<file path="config.mk">
export PLATFORM = ihp-sg13g2
export DESIGN_NAME = pattern_detector
export DESIGN_NICKNAME = d
export VERILOG_FILES = /design/src/rtl/pattern_detector.sv
export SDC_FILE = /design/constraint.sdc
export NUM_CORES = 1
export LEC_CHECK = 0
export ABC_AREA = 1
export BUFFER_PORTS_ARGS = -buffer_cell sg13g2_buf_2
export CAP_MARGIN = 20
export CORE_MARGIN = 17
export CORE_UTILIZATION = 34
export CTS_CLUSTER_SIZE = 5
export DETAILED_ROUTE_END_ITERATION = 6
export PLACE_DENSITY = 0.59
export SKIP_LAST_GASP = 1
export SLEW_MARGIN = 5
export SYNTH_ARGS = -nofsm -noshare
export SYNTH_HDL_FRONTEND = slang
export SYNTH_SLANG_ARGS = --single-unit
export TNS_END_PERCENT = 30
</file>
<file path="constraint.sdc">
create_clock -name clk -period 1.05 [get_ports clk]
set_input_delay 0.105 -clock clk [delete_from_list [all_inputs] [get_ports clk]]
set_output_delay 0.105 -clock clk [all_outputs]
set_load 0.05 [all_outputs]
</file>
<file path="src/rtl/pattern_detector.sv">
// -----------------------------------------------------------------------------
// pattern_detector
//
// Serial bit-pattern detector with a programmable LEN-bit pattern, a per-bit
// don't-care mask, overlapping/non-overlapping match mode, sample
// qualification and a saturating match counter.
//
// Parameters
//   LEN    pattern length in bits (2..16)
//   CNT_W  width of the match counter
//
// Ports
//   clk        clock, rising edge
//   rst        asynchronous active-low reset
//   en         sample qualifier; `in` is consumed only when en=1
//   in         serial data bit
//   pat        pattern; pat[LEN-1] is the oldest bit, pat[0] the newest
//   mask       per-bit compare enable (1 = compare, 0 = don't care)
//   overlap    1 = overlapping matches, 0 = restart window after a match
//   clr_cnt    synchronous clear of match_cnt (wins over a simultaneous hit)
//   match      registered one-cycle pulse per detected match
//   filled     history holds LEN valid samples in the current window
//   match_cnt  saturating count of matches
// -----------------------------------------------------------------------------
module pattern_detector #(
    parameter int LEN   = 4,
    parameter int CNT_W = 8
) (
    input  logic             clk,
    input  logic             rst,
    input  logic             en,
    input  logic             in,
    input  logic [LEN-1:0]   pat,
    input  logic [LEN-1:0]   mask,
    input  logic             overlap,
    input  logic             clr_cnt,
    output logic             match,
    output logic             filled,
    output logic [CNT_W-1:0] match_cnt
);

    localparam int             FILL_W  = $clog2(LEN + 1);
    localparam logic [FILL_W-1:0] FILL_FULL = FILL_W'(LEN);
    localparam logic [CNT_W-1:0]  CNT_MAX   = {CNT_W{1'b1}};

    // Masked compare of a history window against the pattern.
    function automatic logic window_hit(
        input logic [LEN-1:0] h,
        input logic [LEN-1:0] p,
        input logic [LEN-1:0] m
    );
        return (((h ^ p) & m) == {LEN{1'b0}});
    endfunction

    logic [LEN-1:0]    hist_r;
    logic [FILL_W-1:0] fill_r;
    logic              match_r;
    logic [CNT_W-1:0]  cnt_r;

    logic [LEN-1:0]    nh_s;
    logic [FILL_W-1:0] nf_s;
    logic              hit_s;

    // Candidate history/fill for this edge and the qualified hit decision.
    always_comb begin
        nh_s  = {hist_r[LEN-2:0], in};
        nf_s  = fill_r;
        hit_s = 1'b0;
        if (fill_r == FILL_FULL) begin
            nf_s = FILL_FULL;
        end else begin
            nf_s = fill_r + {{(FILL_W-1){1'b0}}, 1'b1};
        end
        // Requiring a full window keeps reset-state zeros from ever matching.
        if (en && (nf_s == FILL_FULL)) begin
            hit_s = window_hit(nh_s, pat, mask);
        end else begin
            hit_s = 1'b0;
        end
    end

    // History and fill advance only on qualified samples; a non-overlapping
    // hit restarts the window on the hit edge itself.
    always_ff @(posedge clk or negedge rst) begin
        if (!rst) begin
            hist_r <= {LEN{1'b0}};
            fill_r <= {FILL_W{1'b0}};
        end else if (en) begin
            hist_r <= nh_s;
            if (hit_s && !overlap) begin
                fill_r <= {FILL_W{1'b0}};
            end else begin
                fill_r <= nf_s;
            end
        end else begin
            hist_r <= hist_r;
            fill_r <= fill_r;
        end
    end

    // One-cycle match pulse register.
    always_ff @(posedge clk or negedge rst) begin
        if (!rst) begin
            match_r <= 1'b0;
        end else begin
            match_r <= hit_s;
        end
    end

    // Saturating match counter; clear takes priority over a hit.
    always_ff @(posedge clk or negedge rst) begin
        if (!rst) begin
            cnt_r <= {CNT_W{1'b0}};
        end else if (clr_cnt) begin
            cnt_r <= {CNT_W{1'b0}};
        end else if (hit_s && (cnt_r != CNT_MAX)) begin
            cnt_r <= cnt_r + {{(CNT_W-1){1'b0}}, 1'b1};
        end else begin
            cnt_r <= cnt_r;
        end
    end

    assign match     = match_r;
    assign match_cnt = cnt_r;
    assign filled    = (fill_r == FILL_FULL);

endmodule

</file>
After elaboration in Yosys (flattened, before gate mapping)
Index checks and enable logic that the tools add are counted.

cells by class
  add/subtract/negate cells = 2
  multipliers = 0
  div/mod/pow operators = 0
  $lt $le $gt $ge = 0
  equal/unequal tests = 3
  shift-type cells = 0
  multiplexer cells = 5
  bitwise gates (word level) = 2
  reductions and logical operators = 6

operators by type and width
  operator             number
  $mux 8               2
  $add 8x1->8 const B  1
  $ne 8x8->1 const B   1
  $eq 3x3->1 const B   2
  $mux 3               2
  $and 4x4->4          1
  $logic_not 4->1      1
  $xor 4x4->4          1
  $add 3x1->3 const B  1
  $logic_and 1x1->1    3
  $reduce_bool 2->1    1
  $logic_not 1->1      1
  $mux 1               1

word-level totals
  register bits = 15
  bits in latches = 0
  memory bits (writable) = 0
  ROM bits = 0
  input bits = 14
  output and inout port bits = 10
  logic and storage cells = 22
  memories kept = 0

Depth between registers and ports, before layout
Gate-level depths: netlist of run 1.

  depth in word-level cells = 8
  depth in mapped cells = 9
  mapped depth without buffers = 9

Worst setup path before layout of run 1
Ideal clock, no wire load.

  path type = reg2reg
  from = register cnt_r[0] (netlist: match_cnt[0])
  to = register cnt_r[5] (netlist: match_cnt[5])
  arrival time = 1098 ps
  slack = -168 ps
  stages on the path, launching flop included = 8
  buffers on the path = 0
  period minus slack after synthesis = 1218 ps
  cell sequence = dfrbpq_1 nand3_1 nor3_2 nand4_1 nand2_2 nand2_2 nand2_1 nand2_1

on the way
  longest elaborated chain between the ends = 3
  elaborated cells between the ends (all ways) = 6
  classes of those cells = 1 x add/sub; 1 x eq/ne; 2 x mux; 2 x reduce/logical

RTL lines
  what                                                line      RTL
  start, declared                                     58        logic [CNT_W-1:0] cnt_r;
  start signal, assigned                              113       cnt_r <= {CNT_W{1'b0}};
  start signal, assigned                              115       cnt_r <= {CNT_W{1'b0}};
  start signal, assigned                              117       cnt_r <= cnt_r + {{(CNT_W-1){1'b0}}, 1'b1};
  $add 8x1->8 / $ne 8x8->1 (equally long branches)    117, 116
  $mux 8 / $logic_and 1x1->1 (equally long branches)  116       end else if (hit_s && (cnt_r != CNT_MAX)) begin
  $mux 8 / $reduce_bool 2->1 (equally long branches)  -

Parallel ways exist; a longest one is shown, timed or not. The select of a mux whose other input is x is not followed.
A chain may end at the register's enable or synchronous reset.

Worst setup path in the final report of run 1
  from = register cnt_r[2] (netlist: match_cnt[2])
  to = register cnt_r[6] (netlist: match_cnt[6])

Same word-level chain as after synthesis.

==> results of run 1 <==
## state kept, by name, summed over array words and instances, names as in the netlist
register,count
hist_r,3
match_cnt,8
fill_r,3
match,1
## Yosys cell counts, types with 2 or more instances
library cell,instances
sg13g2_nor2_1,10
sg13g2_nand3_1,17
sg13g2_dfrbpq_1,15
sg13g2_o21ai_1,4
sg13g2_inv_1,14
sg13g2_xor2_1,2
sg13g2_nand2_2,2
sg13g2_a21oi_1,4
sg13g2_buf_1,2
sg13g2_nor3_1,6
sg13g2_nand2_1,26
## power by group through the flow
| stage | logic (W) | clock network [W] | registers [W] |
|---|---|---|---|
| after global placement | 0.000287 | 0 | 0.000926 |
| final | 0.000340 | 0.000258 | 0.000925 |
| after detailed placement | 0.000296 | 0 | 0.000929 |
| after CTS | 0.000299 | 0.000265 | 0.000916 |
| after floorplan | 0.000171 | 0 | 0.000945 |
| after global routing | 0.000376 | 0.000302 | 0.000929 |
## worst max-delay path, cell delays in order (launching register included)
cell	delay (ns)
sg13g2_dfrbpq_2	0.19
sg13g2_nand3_1	0.11
sg13g2_nor3_2	0.10
sg13g2_nand4_1	0.18
sg13g2_nand2_2	0.12
sg13g2_nand2_2	0.14
sg13g2_nand2_2	0.06
sg13g2_nand2_2	0.04
## cell usage in the layout, fill, tap and decap left out
cell	instances
sg13g2_inv_1	13
sg13g2_xor2_1	2
sg13g2_nor2_1	10
sg13g2_o21ai_1	4
sg13g2_a21oi_1	4
sg13g2_nand3_1	17
sg13g2_inv_2	3
sg13g2_xnor2_1	1
sg13g2_nand2_2	8
sg13g2_buf_2	31
sg13g2_buf_1	15
sg13g2_buf_8	1
sg13g2_dfrbpq_1	9
sg13g2_nor3_1	6
sg13g2_nor3_2	1
sg13g2_nand4_1	1
sg13g2_dfrbpq_2	6
sg13g2_nor2b_1	1
sg13g2_nand2_1	20
sg13g2_nor2_2	1
## worst max path at each step
stage | start | to | cells after the start
floorplan | match_cnt[1]$_DFFE_PN0P_ | match_cnt[5]$_DFFE_PN0P_ | 7
CTS | fill_r[0]$_DFFE_PN0P_ | match_cnt[0]$_DFFE_PN0P_ | 9
global placement | fill_r[1]$_DFFE_PN0P_ | match_cnt[1]$_DFFE_PN0P_ | 9
global route | fill_r[0]$_DFFE_PN0P_ | match_cnt[6]$_DFFE_PN0P_ | 9
finish | match_cnt[2]$_DFFE_PN0P_ | match_cnt[6]$_DFFE_PN0P_ | 7
detailed placement | fill_r[1]$_DFFE_PN0P_ | match_cnt[0]$_DFFE_PN0P_ | 9
## cell families after synthesis
kind of cell	count (synthesis)	share of synthesized area, %
AOI/OAI and AO/OA	8	4.88
xor gates and xnor gates	3	2.93
buffers and inverters	17	6.59
DFF	15	49.4
and+or+nand+nor	65	36.2
## repair_timing
item,in CTS,in global routing
endpoints found under the setup margin,0,9
endpoints found under the hold margin,0,0
setup buffers,0,5
gates resized for setup,0,15
## layer usage
metal | up-vias | global-route usage, %
Metal5 | - | 0
Metal4 | 0 | 0
Metal3 | 4 | 7.20
Metal2 | 333 | 11.9
Metal1 | 446 | -
## layout make-up
class	instances	area (sq um)
Fill cell	255	2050
Clock inverter	1	5.44
Sequential cell	15	746
Inverter	15	87.1
Multi-Input combinational cell	76	677
Clock buffer	7	59.9
Timing Repair Buffer	40	354
## per-stage QoR
step                util, %  setup WS, ns  TNS (ns)  hold slack, ns
floorplan                 -       -0.0567    -0.338           0.201
global placement       44.7        0.0681         0           0.282
detailed placement     44.7        0.0356         0           0.289
CTS                    46.3        0.0142         0          0.0811
global route           48.5        -0.108    -0.656          0.0689
finish                 48.5       0.00839         0          0.0823
==> impl_table.tex, run 1 <==
\begin{tabular}{lr}
\hline
Metric & Value \\
\hline
\multicolumn{2}{l}{\textbf{Route}} \\
\quad Routed length on Metal3 & 1.27 mm \\
\quad Vias per cell & 5.08 \\
\quad Remaining antenna violation count after routing & 0 \\
\quad Total DRC errors in the routed layout & 0 \\
\quad Detailed-route wire length & 3.02 mm \\
\quad Detailed-routing wirelength on Metal2 & 1.74 mm \\
\quad Detailed-route via count & 783 \\
\quad Highest metal layer used by the detailed router & Metal4 \\
\quad DR pass1 iterations & 4 \\
\quad Drt first-iter violations & 56 \\
\quad Total Metal4 wirelength after detailed routing & 17 microns \\
\quad Routed len/inst & between 15 and 20 microns \\
\multicolumn{2}{l}{\textbf{Global routing}} \\
\quad Antenna violations before repair & 0 \\
\quad Sum of overflow across all layers after global routing & 0 \\
\quad Largest net degree at the start of global routing & 9 \\
\quad First-pass GRT wire length & 4.74 mm \\
\quad Number of global-route vias before repair & 817 \\
\quad Global-route usage over all layers & 4.63\% \\
\multicolumn{2}{l}{\textbf{Setup path}} \\
\quad Launching element type of the critical path & register \\
\quad R2R setup slack & 0.008 ns \\
\quad FF-to-FF Start & match\_cnt[2]\$\_DFFE\_PN0P\_ \\
\quad Category of the worst setup path capture point & register \\
\quad Critical path arrival & 1.11 ns \\
\quad Reg-to-reg endpoint & match\_cnt[6]\$\_DFFE\_PN0P\_ \\
\quad Data required time of the worst path & 1.12 ns \\
\quad Kind of critical path & register to register \\
\quad Depth of the worst register-to-register path & 7 \\
\quad Worst-path maximum fanout & 6 \\
\multicolumn{2}{l}{\textbf{STA}} \\
\quad F\_max & 960 MHz \\
\quad Final hold violation count & 0 \\
\quad Final period utilization & between 90\% and 100\% \\
\quad Fin. max-slew vios & 0 \\
\quad Pins over their fanout limit & 0 \\
\quad Max-Slew Margin vs Limit & between 90\% and 100\% \\
\quad RSZ-0062 raised after global routing & true \\
\quad Final setup violating endpoints & 0 \\
\quad Tmin final & 1.04 ns \\
\quad Slew at the pin with the worst max-slew slack & 0.172 ns \\
\quad Post-Route Skew & 0.0142 ns \\
\multicolumn{2}{l}{\textbf{Clock network}} \\
\quad Clock root buffer master & sg13g2\_buf\_2 \\
\quad Clock Pin Slew Worst Setup and Hold Paths & $\sim$0.06 ns \\
\quad Maximum root-to-sink buffer count & 2 \\
\quad Sinks on Clock Net & 15 \\
\quad CTS H-tree depth & 2 \\
\quad Total clock buffers created by CTS & 5 \\
\quad CTS tree & done \\
\quad Clock latency of the later-clocked register in the worst-skew pair & 0.19 ns \\
\quad Number of buffers added to fix hold violations after cts & 0 \\
\multicolumn{2}{l}{\textbf{Finish}} \\
\quad Number of standard cells in the layout, taps in and fillers out & 154 \\
\quad Layout net count & 167 \\
\quad Fraction of layout cells with a size suffix above 1 & 33.1\% \\
\quad Antenna cell count & 0 \\
\quad Area growth from synthesis to layout & 29.6\% \\
\quad Final design instance area without fill & about 1900 sq um \\
\multicolumn{2}{l}{\textbf{Floorplanning}} \\
\quad Die Width & 100 microns \\
\quad Number of placed I/O pins & 24 \\
\quad Placeable core region & 3980 sq um \\
\quad Die outline area & 10,000 sq um \\
\quad Tap cells & 0 \\
\quad Standard-cell rows & 16 \\
\quad Overall die height & 100 microns \\
\quad Starting utilization of the core area & 37.4\% \\
\multicolumn{2}{l}{\textbf{Worst hold path}} \\
\quad Launch point of the worst hold path & overlap \\
\quad Hold Path Cell Cnt & 3 \\
\quad HP Class & primary input to register \\
\quad End of the worst hold path & fill\_r[2]\$\_DFFE\_PN0P\_ \\
\multicolumn{2}{l}{\textbf{Logic synthesis}} \\
\quad Share of the synthesized area in the top cell type & 49.4\% \\
\quad Cells after synthesis & 108 \\
\quad Sequential cell area fraction in the yosys report & 49.4\% \\
\quad Summed instance area of the synthesized netlist & 1490 sq um \\
\quad Register bit total from synthesis & 15 \\
\quad Leading post-synthesis cells by cell area & sg13g2\_dfrbpq\_1, sg13g2\_nand2\_1, sg13g2\_nand3\_1 \\
\quad Avg Synthesized Cell Area & 13.8 sq um \\
\quad Post-synth top flop & sg13g2\_dfrbpq\_1 \\
\quad Most area-hungry cell type in the Yosys netlist & sg13g2\_dfrbpq\_1 \\
\quad Synth unique cells & 17 \\
\quad Synthesized Nets & 122 \\
\quad Synthesis warning total & 1 \\
\multicolumn{2}{l}{\textbf{Power and ir drop}} \\
\quad Internal power consumption & 0.00114 W \\
\quad Worst ir drop on vdd & 5380 uV \\
\quad Clock group share of total power & between 10\% and 20\% \\
\quad Pleak & 133 nW \\
\quad Switching portion of total power & 25.2\% \\
\quad Combinational share of power & 22.3\% \\
\quad Power share of the sequential group & 60.7\% \\
\quad Pwr/cell area & 790 nW/um\^{}2 \\
\quad Overall Power & 0.00152 W \\
\quad Switching power of the nets & 0.000383 W \\
\multicolumn{2}{l}{\textbf{Run}} \\
\quad Max Cap Violations & 0 \\
\multicolumn{2}{l}{\textbf{Place}} \\
\quad I/O Buffers & 23 \\
\quad Placed Cells incl. Taps & 141 \\
\quad Placed Instance Area & 1780 sq um \\
\quad Final estimated routing congestion in global placement & 0.458 \\
\quad Detailed placement HPWL & 2.43 mm \\
\multicolumn{2}{l}{\textbf{Run status}} \\
\quad Outcome & finished clean \\
\hline
\end{tabular}
(Power assumes the default switching activity.)
==> run 2: changes to the inputs <==
Settings changed: SETUP_SLACK_MARGIN from default to 0.02.
==> impl_table.tex, run 2 (synthesized netlist as in run 1, its figures left out) <==
\begin{tabular}{lr}
\hline
Metric & Value \\
\hline
\multicolumn{2}{l}{\textbf{Run status}} \\
\quad Outcome & finished clean \\
\multicolumn{2}{l}{\textbf{Floorplanning}} \\
\quad Standard-cell rows & 16 (unchanged) \\
\quad Number of placed I/O pins & 24 (unchanged) \\
\quad Starting utilization of the core area & 37.4\% (unchanged) \\
\quad Die outline area & 10,000 sq um (unchanged) \\
\quad Placeable core region & 3980 sq um (unchanged) \\
\quad Overall die height & 100 microns (unchanged) \\
\quad Die Width & 100 microns (unchanged) \\
\quad Tap cells & 0 (unchanged) \\
\multicolumn{2}{l}{\textbf{Power and ir drop}} \\
\quad Combinational share of power & 22.3\% (about the same) \\
\quad Pleak & 133 nW (-0.18\%) \\
\quad Clock group share of total power & 17.0\% (about the same) \\
\quad Worst ir drop on vdd & 5380 uV (about the same) \\
\quad Switching power of the nets & 0.000383 W (about the same) \\
\quad Overall Power & 0.00152 W (about the same) \\
\quad Switching portion of total power & 25.2\% (about the same) \\
\quad Internal power consumption & 0.00114 W (about the same) \\
\quad Power share of the sequential group & 60.7\% (about the same) \\
\quad Pwr/cell area & 788 nW/um\^{}2 (-0.17\%) \\
\multicolumn{2}{l}{\textbf{Worst hold path}} \\
\quad Hold Path Cell Cnt & 3 (unchanged) \\
\quad Launch point of the worst hold path & overlap \\
\quad End of the worst hold path & fill\_r[2]\$\_DFFE\_PN0P\_ \\
\quad HP Class & primary input to register \\
\multicolumn{2}{l}{\textbf{Setup path}} \\
\quad Cell with the largest stage delay on the worst path & sg13g2\_dfrbpq\_2 \\
\quad Critical path arrival & 1.12 ns (about the same) \\
\quad FF-to-FF Start & match\_cnt[2]\$\_DFFE\_PN0P\_ \\
\quad Largest stage delay on the critical path & 0.19 ns (about the same) \\
\quad Depth of the worst register-to-register path & 7 (unchanged) \\
\quad R2R setup slack & 0.007 ns (about the same) \\
\quad Kind of critical path & register to register \\
\quad Category of the worst setup path capture point & register \\
\quad Dominant cell type by count on the critical path & sg13g2\_nand2\_2 \\
\quad Reg-to-reg endpoint & match\_cnt[6]\$\_DFFE\_PN0P\_ \\
\quad Worst-path maximum fanout & 6 (unchanged) \\
\quad Launching element type of the critical path & register \\
\quad Data required time of the worst path & 1.12 ns (about the same) \\
\quad Cells traversed along the worst timing path & nand3\_1, nor3\_2, nand4\_1, nand2\_2, nand2\_2, nand2\_2, nand2\_2 \\
\multicolumn{2}{l}{\textbf{STA}} \\
\quad RSZ-0062 raised after global routing & true \\
\quad Tmin final & 1.04 ns (+0.00143 ns) \\
\quad Post-Route Skew & 0.0142 ns (unchanged) \\
\quad F\_max & 959 MHz (-0.14\%) \\
\quad Final period utilization & 99.3\% (+0.14 points) \\
\quad Final hold violation count & 0 (unchanged) \\
\quad Final setup violating endpoints & 0 (unchanged) \\
\quad Pins over their fanout limit & 0 (unchanged) \\
\quad Final Worst Setup Slack & 0.00697 ns (-0.00143 ns) \\
\quad Post-Route Setup TNS & 0 ns (unchanged) \\
\quad Max-Slew Margin vs Limit & 93.1\% (unchanged) \\
\quad Slew at the pin with the worst max-slew slack & 0.172 ns (unchanged) \\
\quad Fin. max-slew vios & 0 (unchanged) \\
\multicolumn{2}{l}{\textbf{Place}} \\
\quad I/O Buffers & 23 (unchanged) \\
\quad Placed Cells incl. Taps & 141 (unchanged) \\
\quad Final estimated routing congestion in global placement & 0.458 (unchanged) \\
\quad Detailed placement HPWL & 2.43 mm (unchanged) \\
\quad Pre-CTS setup slack & 0.0356 ns (unchanged) \\
\multicolumn{2}{l}{\textbf{Route}} \\
\quad Routed len/inst & 19.6 microns (about the same) \\
\quad Remaining antenna violation count after routing & 0 (unchanged) \\
\quad DR pass1 iterations & 4 (unchanged) \\
\quad Detailed-route wire length & 3.02 mm (about the same) \\
\quad Drt first-iter violations & 49 (-13\%) \\
\quad Total DRC errors in the routed layout & 0 (unchanged) \\
\quad Vias per cell & 5.11 (+0.51\%) \\
\quad Detailed-route via count & 787 (+0.51\%) \\
\multicolumn{2}{l}{\textbf{Global routing}} \\
\quad First-pass GRT wire length & 4.74 mm (unchanged) \\
\quad Global-route usage over all layers & 4.63\% (unchanged) \\
\quad Antenna violations before repair & 0 (unchanged) \\
\quad Largest net degree at the start of global routing & 9 (unchanged) \\
\quad Sum of overflow across all layers after global routing & 0 (unchanged) \\
\quad Number of global-route vias before repair & 817 (unchanged) \\
\multicolumn{2}{l}{\textbf{Clock network}} \\
\quad Sinks on Clock Net & 15 (unchanged) \\
\quad Number of buffers added to fix hold violations after cts & 0 (unchanged) \\
\quad CTS tree & done \\
\quad Clock root buffer master & sg13g2\_buf\_2 \\
\quad Maximum root-to-sink buffer count & 2 (unchanged) \\
\quad Clock Pin Slew Worst Setup and Hold Paths & 0.06 ns (about the same) \\
\quad Total clock buffers created by CTS & 5 (unchanged) \\
\quad CTS H-tree depth & 2 (unchanged) \\
\quad Clock latency of the later-clocked register in the worst-skew pair & 0.19 ns (about the same) \\
\multicolumn{2}{l}{\textbf{Finish}} \\
\quad Max reg flops & 8 (unchanged) \\
\quad Most common cell after layout, fill and taps aside & sg13g2\_buf\_2 \\
\quad Number of standard cells in the layout, taps in and fillers out & 154 (unchanged) \\
\quad Fraction of layout cells with a size suffix above 1 & 33.8\% (+0.65 points) \\
\quad Most frequent cells in the layout & sg13g2\_buf\_2, sg13g2\_nand2\_1, sg13g2\_nand3\_1, sg13g2\_buf\_1, sg13g2\_inv\_1 \\
\quad Area growth from synthesis to layout & 29.9\% \\
\quad Antenna cell count & 0 (unchanged) \\
\quad Layout net count & 167 (unchanged) \\
\multicolumn{2}{l}{\textbf{Run}} \\
\quad Max Cap Violations & 0 (unchanged) \\
\hline
\end{tabular}
run 2: worst max-delay path: cells and delay by family, from the launching register on:
family / cells / cell delay (ns)
DFF: 1 / 0.19
and+or+nand+nor: 7 / 0.75
run 2: cell type report:
class	count	area, sq um
clock buffers	7	59.9
clock inverters	1	5.44
fillers	255	2040
inverters	15	87.1
multi-input cells	76	680
flip-flops and latches	15	746
repair buffers	40	354
run 2: power groups by stage:
stage	clock [W]	combinational, W	sequential (W)
2_1_floorplan	0	0.000171	0.000945
3_3_place_gp	0	0.000287	0.000926
3_5_place_dp	0	0.000296	0.000929
4_1_cts	0.000265	0.000299	0.000916
5_1_grt	0.000302	0.000376	0.000929
6_report	0.000259	0.000340	0.000925
run 2: worst max-delay path by stage:
| stage | startpoint | endpoint | depth (start not counted) |
|---|---|---|---|
| after global routing | fill_r[0]$_DFFE_PN0P_ | match_cnt[6]$_DFFE_PN0P_ | 9 |
| final | match_cnt[2]$_DFFE_PN0P_ | match_cnt[6]$_DFFE_PN0P_ | 7 |
| after CTS | fill_r[0]$_DFFE_PN0P_ | match_cnt[0]$_DFFE_PN0P_ | 9 |
| after global placement | fill_r[1]$_DFFE_PN0P_ | match_cnt[1]$_DFFE_PN0P_ | 9 |
| after floorplan | match_cnt[1]$_DFFE_PN0P_ | match_cnt[5]$_DFFE_PN0P_ | 7 |
| after detailed placement | fill_r[1]$_DFFE_PN0P_ | match_cnt[0]$_DFFE_PN0P_ | 9 |
run 2: routing by layer:
layer   wire length, microns  vias to the layer above  global-route usage [%]
Metal1                     -                      446                       -
Metal3                  1270                        4                    7.20
Metal4                    18                        0                       0
Metal5                     0                        -                       0
Metal2                  1730                      337                    11.9
run 2: stage by stage:
| stage | utilization [%] | area (sq um) | hold WS (ns) |
|---|---|---|---|
| after detailed placement | 44.7 | 1780 | 0.289 |
| after CTS | 46.3 | 1840 | 0.0811 |
| after global placement | 44.7 | 1780 | 0.282 |
| after global routing | 48.6 | 1930 | 0.0689 |
| after floorplan | - | 1500 | 0.201 |
| final | 48.6 | 1930 | 0.0823 |
run 2: repair_timing:
action | CTS | global route
pin swaps | 0 | 7
resized for setup | 0 | 16
endpoints found under the setup margin | 3 | 10
setup buffers | 0 | 5
==> run 3: changes to the inputs <==
Settings changed: ABC_AREA 1 to default, SETUP_SLACK_MARGIN 0.02 to default.
==> impl_table.tex, run 3 <==
\begin{tabular}{lr}
\hline
Metric & Value \\
\hline
\multicolumn{2}{l}{\textbf{Floorplanning}} \\
\quad Overall die height & 99.6 microns (-0.52\%) \\
\quad Standard-cell rows & 16 (unchanged) \\
\quad Die Width & 99.6 microns (-0.52\%) \\
\quad Tap cells & 0 (unchanged) \\
\quad Placeable core region & 3950 sq um (-0.73\%) \\
\quad Starting utilization of the core area & 37.1\% (-0.32 points) \\
\quad Number of placed I/O pins & 24 (unchanged) \\
\quad Die outline area & 9930 sq um (-1.0\%) \\
\multicolumn{2}{l}{\textbf{Route}} \\
\quad Detailed-routing wirelength on Metal2 & 1.58 mm (-8.7\%) \\
\quad Routed len/inst & 22.3 microns (+14\%) \\
\quad Total Metal4 wirelength after detailed routing & 0 microns (-100\%) \\
\quad Highest metal layer used by the detailed router & Metal3 \\
\quad Drt first-iter violations & 39 (-20\%) \\
\quad Detailed-route via count & 685 (-13\%) \\
\quad DR pass1 iterations & 4 (unchanged) \\
\quad Total DRC errors in the routed layout & 0 (unchanged) \\
\quad Vias per cell & 5.27 (+3.1\%) \\
\quad Remaining antenna violation count after routing & 0 (unchanged) \\
\quad Routed length on Metal3 & 1.32 mm (+4.0\%) \\
\quad Detailed-route wire length & 2.90 mm (-3.9\%) \\
\multicolumn{2}{l}{\textbf{STA}} \\
\quad Pins over their fanout limit & 0 (unchanged) \\
\quad Final setup violating endpoints & 5 (+5) \\
\quad Post-Route Skew & 0.00697 ns (-0.00725 ns) \\
\quad Fin. max-slew vios & 0 (unchanged) \\
\quad Final Worst Setup Slack & -0.0385 ns (-0.0454 ns) \\
\quad Tmin final & 1.09 ns (+0.0454 ns) \\
\quad F\_max & 919 MHz (-4.2\%) \\
\quad Final period utilization & 104\% (+4.3 points) \\
\quad Slew at the pin with the worst max-slew slack & 0.166 ns (-0.00630 ns) \\
\quad Max-Slew Margin vs Limit & 93.4\% (+0.25 points) \\
\quad RSZ-0062 raised after global routing & true \\
\quad Hold Worst Slack & 0.0584 ns (-0.0239 ns) \\
\quad Final hold violation count & 0 (unchanged) \\
\multicolumn{2}{l}{\textbf{Finish}} \\
\quad Core utilization of the finished layout & 47.7\% (-0.84 points) \\
\quad Max reg flops & 8 (unchanged) \\
\quad Area growth from synthesis to layout & 28.7\% \\
\quad Number of standard cells in the layout, taps in and fillers out & 130 (-16\%) \\
\quad Fill cell count & 252 (-1.2\%) \\
\quad Layout net count & 143 (-14\%) \\
\quad Fraction of layout cells with a size suffix above 1 & 31.5\% (-2.2 points) \\
\quad Most frequent cells in the layout & sg13g2\_buf\_2, sg13g2\_buf\_1, sg13g2\_dfrbpq\_2, sg13g2\_dfrbpq\_1 \\
\quad Antenna cell count & 0 (unchanged) \\
\quad Most common cell after layout, fill and taps aside & sg13g2\_buf\_2 \\
\multicolumn{2}{l}{\textbf{Place}} \\
\quad Placed Cells incl. Taps & 122 (-13\%) \\
\quad Detailed placement HPWL & 2.26 mm (-7.0\%) \\
\quad I/O Buffers & 23 (unchanged) \\
\quad Final estimated routing congestion in global placement & 0.466 (+1.5\%) \\
\multicolumn{2}{l}{\textbf{Setup path}} \\
\quad Category of the worst setup path capture point & register \\
\quad Worst-path maximum fanout & 5 (-1) \\
\quad Critical path arrival & 1.16 ns (+0.04 ns) \\
\quad Data required time of the worst path & 1.12 ns (about the same) \\
\quad Launching element type of the critical path & register \\
\quad Kind of critical path & register to register \\
\multicolumn{2}{l}{\textbf{Logic synthesis}} \\
\quad Synthesized Nets & 94 (-23\%) \\
\quad Cells after synthesis & 80 (-26\%) \\
\quad Most area-hungry cell type in the Yosys netlist & sg13g2\_dfrbpq\_1 \\
\quad Synth unique cells & 25 (+8) \\
\quad Share of the synthesized area in the top cell type & 50.2\% (+0.80 points) \\
\quad Post-synth top flop & sg13g2\_dfrbpq\_1 \\
\quad Sequential cell area fraction in the yosys report & 50.2\% (+0.80 points) \\
\quad Synthesis warning total & 1 (unchanged) \\
\quad Summed instance area of the synthesized netlist & 1460 sq um (-1.6\%) \\
\quad Register bit total from synthesis & 15 (unchanged) \\
\quad Leading cell type by number of instances after synthesis & sg13g2\_dfrbpq\_1 \\
\quad Leading post-synthesis cells by cell area & sg13g2\_dfrbpq\_1, sg13g2\_mux2\_1, sg13g2\_xor2\_1 \\
\quad Avg Synthesized Cell Area & 18.3 sq um (+33\%) \\
\quad Synth cell count leaders & sg13g2\_dfrbpq\_1, sg13g2\_mux2\_1, sg13g2\_nor2\_1 \\
\multicolumn{2}{l}{\textbf{Run}} \\
\quad Max Cap Violations & 0 (unchanged) \\
\multicolumn{2}{l}{\textbf{Clock network}} \\
\quad Sinks on Clock Net & 15 (unchanged) \\
\quad Total clock buffers created by CTS & 5 (unchanged) \\
\quad Buffers inserted during post-CTS setup optimization & 0 (unchanged) \\
\quad Clock latency of the later-clocked register in the worst-skew pair & 0.18 ns (about the same) \\
\quad Clock root buffer master & sg13g2\_buf\_2 \\
\quad Clock Pin Slew Worst Setup and Hold Paths & 0.05 ns (about the same) \\
\quad CTS tree & done \\
\quad CTS H-tree depth & 2 (unchanged) \\
\quad Maximum root-to-sink buffer count & 2 (unchanged) \\
\multicolumn{2}{l}{\textbf{Power and ir drop}} \\
\quad Clock group share of total power & 16.9\% (about the same) \\
\quad Power share of the sequential group & 61.7\% (+1.0 points) \\
\quad Pleak & 136 nW (+2.2\%) \\
\quad Combinational share of power & 21.5\% (-0.8 points) \\
\quad Switching portion of total power & 22.7\% (-2.5 points) \\
\quad Pwr/cell area & 796 nW/um\^{}2 (+0.99\%) \\
\quad Worst ir drop on vdd & 5700 uV (+6.0\%) \\
\quad Switching power of the nets & 0.000341 W (-11\%) \\
\quad Internal power consumption & 0.00116 W (+1.8\%) \\
\multicolumn{2}{l}{\textbf{Global routing}} \\
\quad Global-route usage over all layers & 4.31\% (-0.32 points) \\
\quad Antenna violations before repair & 0 (unchanged) \\
\quad Largest net degree at the start of global routing & 9 (unchanged) \\
\quad Sum of overflow across all layers after global routing & 0 (unchanged) \\
\quad Number of global-route vias before repair & 748 (-8.4\%) \\
\quad First-pass GRT wire length & 4.50 mm (-5.1\%) \\
\multicolumn{2}{l}{\textbf{Worst hold path}} \\
\quad HP Class & primary input to register \\
\multicolumn{2}{l}{\textbf{Run status}} \\
\quad Failing checks & setup timing \\
\quad Outcome & finished with violations \\
\hline
\end{tabular}
## run 3: cell types whose count changed after synthesis, moves of 3 or more
cell and delta:
sg13g2_nand3_1 -16, sg13g2_and2_1 +3, sg13g2_and4_1 +3, sg13g2_and3_1 +3, sg13g2_nor3_1 -4, sg13g2_nor2_1 -4, sg13g2_nand3b_1 +4, sg13g2_mux2_1 +6
sg13g2_nand2_1 -23, sg13g2_inv_1 -11
## run 3: cell type report
type / instances / area (sq um) / area share [%]
repair buffers: 45 / 379 / 20.1
clock inverters: 1 / 5.44 / 0.289
inverters: 4 / 34.5 / 1.83
multi-input cells: 58 / 657 / 34.8
clock buffers: 7 / 59.9 / 3.18
flip-flops and latches: 15 / 749 / 39.7
## run 3: path summary, 6_finish.rpt
| kind | to | cells past startpoint | slack, ns | startpoint |
|---|---|---|---|---|
| worst min register to register | match_cnt[7]$_DFFE_PN0P_ | 2 | 0.33 | match_cnt[7]$_DFFE_PN0P_ |
| worst max register to register | match_cnt[2]$_DFFE_PN0P_ | 7 | -0.04 | fill_r[1]$_DFFE_PN0P_ |
| max in group asynchronous | fill_r[2]$_DFFE_PN0P_ | 2 | 0.67 | rst |
| min in group asynchronous | match_cnt[0]$_DFFE_PN0P_ | 1 | 0.17 | rst |
| worst max-delay path | match_cnt[2]$_DFFE_PN0P_ | 7 | -0.04 | fill_r[1]$_DFFE_PN0P_ |
| worst min-delay path | match_cnt[6]$_DFFE_PN0P_ | 2 | 0.06 | clr_cnt |
## run 3: routing by layer
| metal | vias up | global-route usage [%] |
|---|---|---|
| Metal1 | 387 | - |
| Metal2 | 298 | 11.0 |
| Metal3 | 0 | 6.77 |
| Metal4 | 0 | 0 |
| Metal5 | - | 0 |
## run 3: power groups by stage
| stage | clock (W) | sequential [W] | combinational, W |
|---|---|---|---|
| final | 0.000253 | 0.000926 | 0.000322 |
| after floorplan | 0 | 0.000956 | 0.000173 |
| after detailed placement | 0 | 0.000933 | 0.000320 |
| after global placement | 0 | 0.000931 | 0.000314 |
| after global routing | 0.000285 | 0.000933 | 0.000352 |
| after CTS | 0.000258 | 0.000926 | 0.000327 |
## run 3: logic make-up (layout without fill, tap and decap cells)
kind of cell	after synthesis	count (layout)	synth area share, %
and+or+nand+nor	34	34	23.5
xor gates and xnor gates	7	7	6.94
buffers and inverters	7	57	4.96
AOI/OAI and AO/OA	11	11	6.94
muxes	6	6	7.44
DFF	15	15	50.2
## run 3: worst max-delay path, cell delays in order, from the launching register on
cell and delay (ns):
sg13g2_dfrbpq_2 0.20, sg13g2_or2_1 0.11, sg13g2_o21ai_1 0.09, sg13g2_nand4_1 0.12, sg13g2_buf_4 0.12, sg13g2_inv_8 0.03, sg13g2_and4_1 0.16, sg13g2_mux2_1 0.15
## run 3: timing repair
action,4_1_cts,5_1_grt
hold buffers,0,0
setup endpoints to repair,7,7
gates resized for setup,1,0
pin swaps,0,1
## run 3: through the flow
stage | setup TNS [ns] | total power [W] | instance area [sq um] | setup slack, ns
CTS | -0.103 | 0.00151 | 1890 | -0.0441
detailed placement | -0.0511 | 0.00125 | 1820 | -0.0326
floorplan | -0.00493 | 0.00113 | 1480 | -0.00493
global placement | -0.0155 | 0.00124 | 1820 | -0.0155
global route | -0.465 | 0.00157 | 1890 | -0.0924
finish | -0.0730 | 0.00150 | 1890 | -0.0385
